File: src/rtl/mux_bus16b_sel1b_arb_pkg.sv
// Shared definitions for the 16-bit bus return-path mux and its demux counterpart.
package mux_bus16b_sel1b_arb_pkg;

    typedef enum logic {
        IDLE = 1'b0,
        FULL = 1'b1
    } state_t;

    // Bus owner encoding, shared with the demux that consumes SEL_BUS.
    localparam logic SEL_R0 = 1'b0;
    localparam logic SEL_R1 = 1'b1;

    localparam int unsigned BUS_W_DEFAULT = 16;

endpackage

File: src/rtl/mux_bus16b_sel1b_arb_arb_rr2.sv
// Combinational 2-way arbiter: round-robin on ties, or fixed R0 priority
// when MUX_FIXED_PRIO_EN is defined.
module arb_rr2
    import mux_bus16b_sel1b_arb_pkg::*;
(
    input  logic [1:0] eligible,
    input  logic       last_sel,
    output logic       grant_valid,
    output logic       grant_sel
);

    always_comb begin
        grant_valid = |eligible;
        grant_sel   = SEL_R0;
        if (eligible == 2'b11) begin
`ifdef MUX_FIXED_PRIO_EN
            grant_sel = SEL_R0;
`else
            grant_sel = (last_sel == SEL_R0) ? SEL_R1 : SEL_R0;
`endif
        end else if (eligible[1]) begin
            grant_sel = SEL_R1;
        end
    end

endmodule

File: src/rtl/mux_bus16b_sel1b_arb.sv
// Two-source return-path mux onto the shared bus with a registered valid/ready
// output stage. Define MUX_FIXED_PRIO_EN for fixed R0 priority on ties.
module mux_bus16b_sel1b_arb
    import mux_bus16b_sel1b_arb_pkg::*;
#(
    parameter int unsigned WIDTH = BUS_W_DEFAULT
) (
    input  logic             CLK,
    input  logic             RST_N,
    input  logic [WIDTH-1:0] R0,
    input  logic             R0_REQ,
    output logic             R0_ACK,
    input  logic [WIDTH-1:0] R1,
    input  logic             R1_REQ,
    output logic             R1_ACK,
    output logic [WIDTH-1:0] TO_BUS,
    output logic             SEL_BUS,
    output logic             BUS_VALID,
    input  logic             BUS_READY
);

    state_t     state;
    logic       last_sel;
    logic [1:0] eligible;
    logic       grant_valid;
    logic       grant_sel;
    logic       can_load;
    logic       capture;

    // A source acknowledged this cycle still shows its old REQ, so mask it.
    assign eligible = {R1_REQ & ~R1_ACK, R0_REQ & ~R0_ACK};
    assign can_load = (state == IDLE) || BUS_READY;
    assign capture  = can_load && grant_valid;

    arb_rr2 u_arb (
        .eligible    (eligible),
        .last_sel    (last_sel),
        .grant_valid (grant_valid),
        .grant_sel   (grant_sel)
    );

    always_ff @(posedge CLK or negedge RST_N) begin
        if (!RST_N) begin
            state    <= IDLE;
            last_sel <= SEL_R1;
            TO_BUS   <= '0;
            SEL_BUS  <= SEL_R0;
            R0_ACK   <= 1'b0;
            R1_ACK   <= 1'b0;
        end else begin
            R0_ACK <= 1'b0;
            R1_ACK <= 1'b0;
            if (capture) begin
                TO_BUS   <= (grant_sel == SEL_R1) ? R1 : R0;
                SEL_BUS  <= grant_sel;
                last_sel <= grant_sel;
                state    <= FULL;
                R0_ACK   <= (grant_sel == SEL_R0);
                R1_ACK   <= (grant_sel == SEL_R1);
            end else if (state == FULL && BUS_READY) begin
                state <= IDLE;
            end
        end
    end

    assign BUS_VALID = (state == FULL);

endmodule

File: config.mk
export PLATFORM = ihp-sg13g2
export DESIGN_NAME = mux_bus16b_sel1b_arb
export DESIGN_NICKNAME = d
export VERILOG_FILES = /design/src/rtl/mux_bus16b_sel1b_arb_pkg.sv /design/src/rtl/mux_bus16b_sel1b_arb_arb_rr2.sv /design/src/rtl/mux_bus16b_sel1b_arb.sv
export SDC_FILE = /design/constraint.sdc
export NUM_CORES = 1
export LEC_CHECK = 0
export BUFFER_PORTS_ARGS = -buffer_cell sg13g2_buf_4
export CORE_MARGIN = 30
export CORE_UTILIZATION = 45
export CTS_CLUSTER_DIAMETER = 50
export DETAILED_ROUTE_END_ITERATION = 8
export GPL_ROUTABILITY_DRIVEN = 0
export MAX_ROUTING_LAYER = Metal4
export PLACE_DENSITY = 0.78
export SYNTH_ARGS = -nofsm -noshare
export SYNTH_HDL_FRONTEND = slang
export SYNTH_HIERARCHICAL = 1
export SYNTH_SLANG_ARGS = --single-unit
File: constraint.sdc
create_clock -name CLK -period 1.1 [get_ports CLK]
set_input_delay 0 -clock CLK [delete_from_list [all_inputs] [get_ports CLK]]
set_output_delay 0 -clock CLK [all_outputs]
set_load 0.05 [all_outputs]
Word-level counts from Yosys, hierarchy flattened. Index checks and enable logic that the tools add are counted.

Equality and inequality tests: 1. Muxes and demuxes: 8. Bitwise gates (word level): 6. Reductions and logical operators: 5.

Operators by type and width (number): two-way mux 16 bit (1); two-way mux 1 bit (7); inverter 1 bit (4); AND 1 bit (2); equality test 2 bit (second input constant) (1); logical AND 1 bit (2); nonzero test 2 bit (1); OR reduction 2 bit (1); logical OR 1 bit (1).

Bits in registers: 21. Input bits: 37. Output and inout bits: 20. Word-level logic and storage cells: 26.

Longest topological paths before layout. Gate-level depths: netlist (run 1).

Depth after elaboration: 6. Depth in mapped cells: 7.

Hierarchy. Netlist (run 1), hierarchy kept.

By module, submodules not included: mux_bus16b_sel1b_arb (times used 1, cells an instance 68, area each 1877.9 sq um); arb_rr2 (times used 1, cells an instance 3, area each 23.6 sq um).

Least setup slack after synthesis (run 1). No wires, ideal clock.

Path type: register to register. Start: register R1_ACK. End: register TO_BUS[0]. Library setup time: 0.123 ns. Arrival: 1.009 ns. Required time: 0.977 ns. Setup slack: -0.033 ns. Cell stages (with the launch flop): 8. Buffers on the path: 2. Cells stage by stage: dfrbpq_1 nor2b_1 inv_1 a21oi_1 buf_16 buf_16 mux2_1 mux2_1.

Word-level cells in the longest chain between the ends: 5. Elaborated cells between the ends (all ways): 8. Those cells by class: eq/ne (1); mux (3); bitwise (2); reduce/logical (2).

Ends and longest elaborated chain: start, declared (line mux_bus16b_sel1b_arb.sv:15) `output logic R1_ACK,`; start signal, assigned (line mux_bus16b_sel1b_arb.sv:59) `R1_ACK <= (grant_sel == SEL_R1);`; inverter 1 bit * (line mux_bus16b_sel1b_arb.sv:31) `assign eligible = {R1_REQ & ~R1_ACK, R0_REQ & ~R0_ACK};`; AND 1 bit * (line mux_bus16b_sel1b_arb.sv:31); net eligible[1] (line mux_bus16b_sel1b_arb.sv:24) `logic [1:0] eligible;`; equality test 2 bit / two-way mux 1 bit (equally long branches) (line mux_bus16b_sel1b_arb_arb_rr2.sv:15, mux_bus16b_sel1b_arb_arb_rr2.sv:21); two-way mux 1 bit * (line mux_bus16b_sel1b_arb_arb_rr2.sv:15) `if (eligible == 2'b11) begin`; net grant_sel (line mux_bus16b_sel1b_arb.sv:26) `logic grant_sel;`; two-way mux 16 bit * (line mux_bus16b_sel1b_arb.sv:54) `TO_BUS <= (grant_sel == SEL_R1) ? R1 : R0;`; end signal, assigned (line mux_bus16b_sel1b_arb.sv:54); end, declared (line mux_bus16b_sel1b_arb.sv:16) `output logic [WIDTH-1:0] TO_BUS,`.

Mark *: on every way through the listed nets, which the timed path passes. The rest lies on a longest branch. A chain may end at the register's enable or synchronous reset.

Worst setup path in the final report (run 1).
Start: register R1_ACK. End: register TO_BUS[9].

The elaborated chain is that of the path after synthesis.

==> results of run 1 <==
-- registers in the layout (all words and copies together) (netlist names) --
| register | count |
|---|---|
| last_sel | 1 |
| TO_BUS | 16 |
| BUS_VALID | 1 |
| SEL_BUS | 1 |
| R0_ACK | 1 |
| R1_ACK | 1 |
-- metal layers --
layer,share of wire [%],global-route usage (%),vias to the layer above
Metal1,-,-,396
Metal4,0,0,0
Metal3,54,7.76,0
Metal5,0,-,-
Metal2,46,7.86,314
-- where the power goes --
group | switching [mW] | internal, mW
Clock | 0.158 | 0.0989
Sequential | 0.0676 | 1.27
Combinational | 0.477 | 0.444
-- kinds of logic (layout without fill, tap and decap cells) --
group	Yosys count	in the layout	synth area share (%)
compound gates	1	1	0.477
flops	21	21	54.1
simple gates	8	8	4.01
mux	34	34	33.3
buf+inv	7	75	8.11
-- cells in the final DEF (no fill, tap or decap), drive strengths merged --
master	n
a21oi	1
buf	68
dfrbpq	21
dlygate4sd3	1
inv	6
mux2	34
nand2	1
nand2b	2
nor2	2
nor2b	2
or2	1
-- area by class of cell --
| type | instances | area [sq um] | share of cell area [%] |
|---|---|---|---|
| Sequential cell | 21 | 1030 | 37.5 |
| Timing Repair Buffer | 64 | 920 | 33.4 |
| Multi-Input combinational cell | 43 | 724 | 26.3 |
| Clock buffer | 5 | 45.4 | 1.65 |
| Clock inverter | 3 | 16.3 | 0.593 |
| Inverter | 3 | 16.3 | 0.593 |
-- stage by stage --
stage               power [mW]  setup slack, ns  hold WS (ns)  std cells  utilization, %
floorplan                 1.95           0.0266        0.0970         71               -
global placement          2.26           0.0982         0.213        130            64.0
detailed placement        2.28           0.0416         0.215        130            64.0
CTS                       2.53           0.0308        0.0143        138            65.5
global route              2.62           0.0253        0.0285        139            66.6
finish                    2.52            0.123        0.0348        139            66.6
-- timing repair --
item                       4_1_cts  5_1_grt
resized for setup                0        6
hold endpoints to repair         0        1
hold buffers                     0        1
setup endpoints to repair        0       16
-- worst max-delay path, stage by stage, from the launching register on --
cell	delay [ns]
dfrbpq_2	0.20
nor2b_1	0.09
inv_1	0.06
a21oi_2	0.10
buf_2	0.13
mux2_2	0.18
mux2_1	0.11
-- final timing paths --
check,startpoint,endpoint,slack [ns],cells after the start
min in group asynchronous,RST_N,TO_BUS[5]$_DFFE_PN0P_,0.40,2
max in group asynchronous,RST_N,TO_BUS[0]$_DFFE_PN0P_,0.42,3
min,BUS_READY,BUS_VALID$_DFFE_PN0P_,0.03,3
min reg2reg,BUS_VALID$_DFFE_PN0P_,BUS_VALID$_DFFE_PN0P_,0.32,2
max,R1_ACK$_DFF_PN0_,TO_BUS[9]$_DFFE_PN0P_,0.12,6
max reg2reg,R1_ACK$_DFF_PN0_,TO_BUS[9]$_DFFE_PN0P_,0.12,6
==> reports/qor.txt, run 1 <==
Final antenna-violating net count = 0
DR vias = 710
Mean post-synth cell area = 26.8 sq um
RSZ-0062 raised after global routing = no
Total Neg Setup Slack = 0 ns
Most common cell in the netlist = mux2_1
Number of buffers created by CTS = 5
VDD IR-drop max = 4630 uV
ANT cells = 0
Fin crit share = 88.8%
Top cells by area, synth = dfrbpq_1 54%, mux2_1 24%, mux2_2 9.4%, buf_16 4.8%, buf_8 2.5%
CP max FO = 4
DP Area = 2650 sq um
Vias in the first global route = 872
Worst-path clk slew = 0.06 ns
Hold Crit Class = input port to register
Slew Limit Fails = 0
Final hold vios = 0
Grt ovf = 0
Die area = 15600 sq um
Metal3 WL post-DR = 2420 um
Drt drc = 0
Cell Rows = 17
Io pins = 57
Synthesis-to-finish area growth = 44.8%
Rel. slew slack = 91.7%
P_leak = 114 nW
Final min period = 0.977 ns
Setup Buffers After CTS = 0
Fin area = 2750 sq um
Metal4 wire len = 0 um
Netlist Area Pre-Place = 1900 sq um
Status = finished clean
Final setup viols = 0
Metal2 Wirelength = 2020 um
Sequential area share after synthesis = 54.1%
Crit end category = register
CTS HTree Levels = 2
CP Class = register to register
Max-fanout violation count = 0
Worst-skew pair later-pin latency = 0.19 ns
Die Ht = 125 um
Mapped Cells = 71
Top-area cell type share of the netlist area = 54.1%
First-pass GRT wire length = 6440 um
Clock sinks = 21
Number of I/O port buffers = 56
GRT Total Usage = 5.44%
Share of layout cells above drive strength 1 = 57.6%
CTS tree = done
Worst Tran Pin Value = 0.207 ns
Bufs on Longest Clock Path = 2
CP arrival = 1.05 ns
Final wirelength = 4440 um
Mapped Nets = 108
Pwr dens = 914 nW/um^2
Largest net degree at the start of global routing = 9
Initial antenna violation count = 0
Startpoint types = register
Hpwl dp = 3860 um
Core Region = 4130 sq um
Final nets = 175
Synth cell count leaders = 25 x mux2_1, 21 x dfrbpq_1, 9 x mux2_2
Synthesis warning total = 4
Vias per cell = 5.11
Per-cell routed wire length = 31.9 um
FMAX = 1020 MHz
FF+latch count, synth = 21
Taps Inserted = 0
Die W = 125 um
Worst EP required = 1.18 ns
Fillers = 189
DRC violation total after the first TritonRoute iteration = 27
Final Skew = 0.00440 ns
Pre-antenna DRT Iters = 2
Initial core utilization = 46.0%
Max-cap viol count = 0
Cell taking the most area after synthesis = dfrbpq_1
Top FF cell, synth = dfrbpq_1
CTS Root Cell = buf_2
Unique masters post-synth = 13
Note: power is estimated with default switching activity, not from simulation.
==> run 2: changes to the inputs <==
--- a/config.mk
+++ b/config.mk
@@ -11,6 +11,7 @@
 export CTS_CLUSTER_DIAMETER = 50
 export DETAILED_ROUTE_END_ITERATION = 8
 export GPL_ROUTABILITY_DRIVEN = 0
+export HOLD_SLACK_MARGIN = 0.12
 export MAX_ROUTING_LAYER = Metal4
 export PLACE_DENSITY = 0.78
 export SYNTH_ARGS = -nofsm -noshare
==> run 2 against run 1 <==
Against the previous run: fmax is 1.2% lower; highest routed layer is now Metal4; cell count increased by 24%; sequential power barely moved; largest cell class is now non-clock buffers.
==> reports/qor.txt, run 2 (synthesis results as in run 1) <==
GRT Total Usage = 6.39% (+0.96 points)
Io pins = 57 (unchanged)
Register area = 1030 sq um (unchanged)
Metal2 Wirelength = 2580 um (+28%)
Vias per cell = 4.94 (-3.3%)
Final nets = 208 (+19%)
First-pass GRT wire length = 7730 um (+20%)
Grt ovf = 0 (unchanged)
Total Power = 2.60 mW (+3.4%)
Sequential power share = 51.5% (-1.7 points)
Pwr dens = 790 nW/um^2 (-14%)
Max FFs per register = 16 (unchanged)
Worst-path clk slew = 0.07 ns (about the same)
Startpoint types = register
Comb pwr share = 38.5% (+1.9 points)
DR vias = 850 (+20%)
Share of layout cells above drive strength 1 = 46.5% (-11 points)
Hpwl dp = 3860 um (unchanged)
Clock sinks = 21 (unchanged)
Worst EP required = 1.18 ns (about the same)
Switching power = 726 uW (+3.3%)
Die W = 125 um (unchanged)
Pre-antenna DRT Iters = 3 (+1)
Initial antenna violation count = 0 (unchanged)
Initial core utilization = 46.0% (unchanged)
Reg2Reg Setup Slack = 0.11 ns (about the same)
Final hold vios = 0 (unchanged)
Final setup viols = 0 (unchanged)
Max-cap viol count = 0 (unchanged)
Final Skew = 0.00641 ns (+0.00201 ns)
Final wirelength = 5120 um (+15%)
Cell Rows = 17 (unchanged)
FMAX = 1010 MHz (-1.2%)
P_leak = 94.2 nW (-18%)
Per-cell routed wire length = 29.8 um (-6.8%)
Smallest hold slack = 0.175 ns (+0.140 ns)
CTS Root Cell = buf_2
VDD IR-drop max = 9050 uV (+96%)
WHS Endpoint = BUS_VALID$_DFFE_PN0P_
Number of I/O port buffers = 56 (unchanged)
Total Neg Setup Slack = 0 ns (unchanged)
Drt drc = 0 (unchanged)
Number of buffers created by CTS = 5 (unchanged)
Fin crit share = 89.9% (+1.1 points)
Fin area = 3290 sq um (+20%)
Status = finished clean
Rel. slew slack = 91.7% (about the same)
Synthesis-to-finish area growth = 73.2%
Slew Limit Fails = 0 (unchanged)
Reg-to-reg endpoint = TO_BUS[14]$_DFFE_PN0P_
Max-fanout violation count = 0 (unchanged)
CTS tree = done
Core Region = 4130 sq um (unchanged)
Metal3 WL post-DR = 2530 um (+4.7%)
Metal4 wire len = 7 um (+7 um)
Origin of the critical flop-to-flop path = R1_ACK$_DFF_PN0_
Taps Inserted = 0 (unchanged)
Setup WS pre-CTS = 0.0416 ns (unchanged)
Final antenna-violating net count = 0 (unchanged)
Clock share of power = 10.1% (about the same)
Fillers = 143 (-24%)
FF-to-FF path depth = 6 (unchanged)
Setup Buffers After CTS = 0 (unchanged)
CP arrival = 1.07 ns (+0.02 ns)
Vias in the first global route = 1026 (+18%)
Area of the multi-input gates = 724 sq um (unchanged)
RSZ-0062 raised after global routing = no
DP Area = 2650 sq um (unchanged)
Bufs on Longest Clock Path = 2 (unchanged)
Most frequent cells in the layout = 59 x buf_4, 34 x dlygate4sd3_1, 25 x mux2_1, 19 x dfrbpq_1, 9 x mux2_2
Hold Path Cell Cnt = 4 (+1)
Hold Crit Class = input port to register
Worst Tran Pin Value = 0.209 ns (+0.00149 ns)
CP max FO = 7 (+3)
Crit end category = register
Fin worst setup slack = 0.111 ns (-0.0118 ns)
Largest net degree at the start of global routing = 9 (unchanged)
Reg with most FFs = TO_BUS
Die Ht = 125 um (unchanged)
CP Class = register to register
Pint = 1.88 mW (+3.4%)
CTS HTree Levels = 2 (unchanged)
DRC violation total after the first TritonRoute iteration = 22 (-19%)
Switch share = 27.9% (-0.032 points)
Final min period = 0.989 ns (+0.0118 ns)
Commonest non-fill, non-tap cell in the layout = buf_4
Hold path startpoint = R1_REQ
Die area = 15600 sq um (unchanged)
ANT cells = 0 (unchanged)
Worst-skew pair later-pin latency = 0.19 ns (about the same)
## run 2: per-layer routing
metal   part of all wire, %  vias to the layer above  track usage, %
Metal5                    0                        -               -
Metal4                 0.14                        0               0
Metal3                   49                        2            8.44
Metal2                   50                      386            10.1
Metal1                    -                      462               -
## run 2: what timing repair did
item / CTS / global route
endpoints found under the hold margin: 23 / 1
resized for setup: 0 / 6
setup endpoints to repair: 0 / 16
hold buffers: 33 / 1
## run 2: through the flow
step | std cells | util (%)
floorplan | 71 | -
global placement | 130 | 64.0
detailed placement | 130 | 64.0
CTS | 171 | 78.6
global route | 172 | 79.7
finish | 172 | 79.7
## run 2: worst max-delay path by stage
stage | start | to | cells past startpoint
after floorplan | R1_ACK$_DFF_PN0_ | TO_BUS[0]$_DFFE_PN0P_ | 7
after global placement | R1_ACK$_DFF_PN0_ | TO_BUS[0]$_DFFE_PN0P_ | 6
after detailed placement | R1_ACK$_DFF_PN0_ | TO_BUS[14]$_DFFE_PN0P_ | 6
after CTS | R1_ACK$_DFF_PN0_ | TO_BUS[14]$_DFFE_PN0P_ | 6
after global routing | R1_ACK$_DFF_PN0_ | TO_BUS[14]$_DFFE_PN0P_ | 6
final | R1_ACK$_DFF_PN0_ | TO_BUS[14]$_DFFE_PN0P_ | 6
## run 2: area by class of cell
type / count / area share [%]
inverter: 3 / 0.496
sequential: 21 / 31.3
clock buffer: 5 / 1.38
clock inverter: 3 / 0.496
timing repair buffer: 97 / 44.3
multi-input combinational: 43 / 22.0
## run 2: worst max-delay path: stages, from the launching register on
cell	delay (ns)
dfrbpq_2	0.20
nor2b_1	0.09
inv_1	0.06
a21oi_2	0.10
buf_4	0.15
mux2_1	0.17
mux2_1	0.11
## run 2: power groups by stage
| stage | clock (mW) | sequential, mW | combinational [mW] |
|---|---|---|---|
| 3_5_place_dp | 0 | 1.35 | 0.924 |
| 5_1_grt | 0.295 | 1.35 | 1.05 |
| 3_3_place_gp | 0 | 1.35 | 0.911 |
| 4_1_cts | 0.265 | 1.34 | 0.996 |
| 6_report | 0.262 | 1.34 | 1.00 |
| 2_1_floorplan | 0 | 1.65 | 0.302 |
==> run 3: changes to the inputs <==
--- a/config.mk
+++ b/config.mk
@@ -14,6 +14,7 @@
 export HOLD_SLACK_MARGIN = 0.12
 export MAX_ROUTING_LAYER = Metal4
 export PLACE_DENSITY = 0.78
+export REMOVE_ABC_BUFFERS = 1
 export SYNTH_ARGS = -nofsm -noshare
 export SYNTH_HDL_FRONTEND = slang
 export SYNTH_HIERARCHICAL = 1
==> run 3 against run 2 <==
Against the previous run: via count up 0.71%; highest routed layer unchanged; die area unchanged; sequential share of layout area rose by 0.19 points; design area fell by 0.94%; fmax shrank 3.4%.
==> reports/qor.txt, run 3 (synthesis results as in run 1) <==
Number of buffers created by CTS = 5 (unchanged)
Startpoint types = register
Final setup viols = 0 (unchanged)
GRT Total Usage = 6.65% (+0.26 points)
DP Cell Count = 131 (+0.77%)
P_leak = 96.7 nW (+2.6%)
Setup Buffers After CTS = 0 (unchanged)
Final min period = 1.02 ns (+0.0347 ns)
VDD IR-drop max = 9770 uV (+7.9%)
Taps Inserted = 0 (unchanged)
Worst-skew pair later-pin latency = 0.19 ns (about the same)
Fin worst setup slack = 0.0764 ns (-0.0347 ns)
DR vias = 856 (+0.71%)
Most frequent cells in the layout = 57 x buf_4, 34 x dlygate4sd3_1, 25 x mux2_1, 21 x dfrbpq_1, 9 x mux2_2
CP Class = register to register
Worst path slowest cell = dfrbpq_1
Initial antenna violation count = 0 (unchanged)
Max FFs per register = 16 (unchanged)
Reg with most FFs = TO_BUS
Max-cap viol count = 0 (unchanged)
Final std cells w/o fill = 173 (+0.58%)
Grt ovf = 0 (unchanged)
Die W = 125 um (unchanged)
FMAX = 977 MHz (-3.4%)
Die Ht = 125 um (unchanged)
Setup WS pre-CTS = 0.0233 ns (-0.0182 ns)
Per-cell routed wire length = 30.5 um (+2.4%)
First-pass GRT wire length = 7760 um (+0.47%)
Final antenna-violating net count = 0 (unchanged)
Total Power = 2.59 mW (-0.44%)
Vias per cell = 4.95 (+0.12%)
Bufs on Longest Clock Path = 2 (unchanged)
Final hold vios = 0 (unchanged)
DRC violation total after the first TritonRoute iteration = 20 (-9.1%)
Fin crit share = 93.1% (+3.2 points)
Number of I/O port buffers = 56 (unchanged)
Vias in the first global route = 1040 (+1.4%)
ANT cells = 0 (unchanged)
Initial core utilization = 46.0% (unchanged)
RSZ-0062 raised after global routing = yes
Cell mode on critical path = mux2_1
Slew Limit Fails = 0 (unchanged)
CP arrival = 1.11 ns (+0.04 ns)
Final wirelength = 5280 um (+3.0%)
Worst EP required = 1.18 ns (about the same)
Die area = 15600 sq um (unchanged)
Worst path max stage delay = 0.20 ns (about the same)
Final Skew = 0.00499 ns (-0.00142 ns)
Synthesis-to-finish area growth = 71.6%
Core Region = 4130 sq um (unchanged)
Cell Rows = 17 (unchanged)
Hpwl dp = 4000 um (+3.8%)
Drt drc = 0 (unchanged)
Pwr dens = 794 nW/um^2 (+0.50%)
Worst-path clk slew = 0.07 ns (about the same)
Worst path cell trace = nor2b_1 -> inv_1 -> a21oi_1 -> buf_2 -> mux2_1 -> mux2_1
Crit end category = register
CP max FO = 7 (unchanged)
Largest net degree at the start of global routing = 9 (unchanged)
Hold Crit Class = input port to register
Status = finished clean
Pre-antenna DRT Iters = 4 (+1)
Max-fanout violation count = 0 (unchanged)
CTS Root Cell = buf_2
Commonest non-fill, non-tap cell in the layout = buf_4
CTS HTree Levels = 2 (unchanged)
CTS tree = done
Clock sinks = 21 (unchanged)
Finished Core Util = 78.9% (-0.75 points)
Final nets = 209 (+0.48%)
Worst Tran Pin Value = 0.235 ns (+0.0267 ns)
Io pins = 57 (unchanged)
Rel. slew slack = 90.6% (-1.1 points)
Total Neg Setup Slack = 0 ns (unchanged)
Share of layout cells above drive strength 1 = 43.4% (-3.2 points)
run 3: cell count changes in the layout (fill, tap and decap cells not counted):
| cell | previous run | this run |
|---|---|---|
| a21oi_1 | 0 | 1 |
| a21oi_2 | 1 | 0 |
| buf_1 | 2 | 5 |
| buf_2 | 6 | 7 |
| buf_4 | 59 | 57 |
| buf_8 | 1 | 0 |
| dfrbpq_1 | 19 | 21 |
| dfrbpq_2 | 2 | 0 |
run 3: final cells by class:
cell class              count  area [sq um]
multi-input cells          43           719
inverters                   3          16.3
clock inverters             3          16.3
clock buffers               5          45.4
fillers                   141           871
repair buffers             98          1440
flip-flops and latches     21          1030
run 3: repair_timing:
item / CTS / global route
endpoints found under the hold margin: 22 / 0
hold buffers: 34 / 0
endpoints found under the setup margin: 0 / 11
resized for setup: 0 / 3
run 3: per-stage QoR:
stage,hold WS [ns],cell area [sq um]
after floorplan,0.0970,1760
after global placement,0.209,2640
after detailed placement,0.208,2640
after CTS,0.155,3250
after global routing,0.165,3260
final,0.159,3260
run 3: worst max-delay path, delay by kind of cell (launching register included):
kind                   cells  cell delay [ns]
multiplexers               2             0.31
buffers and inverters      2             0.21
flip-flops                 1             0.20
AO/OA/AOI/OAI              1             0.11
AND/OR/NAND/NOR            1             0.08
run 3: worst paths after layout:
| check | startpoint | end | slack, ns | depth (start not counted) |
|---|---|---|---|---|
| worst max register to register | R1_ACK$_DFF_PN0_ | TO_BUS[10]$_DFFE_PN0P_ | 0.08 | 6 |
| max in group asynchronous | RST_N | TO_BUS[13]$_DFFE_PN0P_ | 0.42 | 3 |
| worst min-delay path | R1_REQ | BUS_VALID$_DFFE_PN0P_ | 0.16 | 4 |
| min in group asynchronous | RST_N | TO_BUS[7]$_DFFE_PN0P_ | 0.38 | 2 |
| worst max-delay path | R1_ACK$_DFF_PN0_ | TO_BUS[10]$_DFFE_PN0P_ | 0.08 | 6 |
| worst min register to register | last_sel$_DFFE_PN1P_ | last_sel$_DFFE_PN1P_ | 0.32 | 1 |
run 3: layer usage:
layer	track usage, %	routed length, um	up-vias
Metal4	0	25	0
Metal5	-	0	-
Metal1	-	-	464
Metal2	12.8	3080	390
Metal3	7.07	2170	2
run 3: where the power goes:
| part | internal, mW | switching, mW |
|---|---|---|
| registers | 1.27 | 0.0739 |
| logic | 0.493 | 0.493 |
| clock network | 0.0990 | 0.163 |
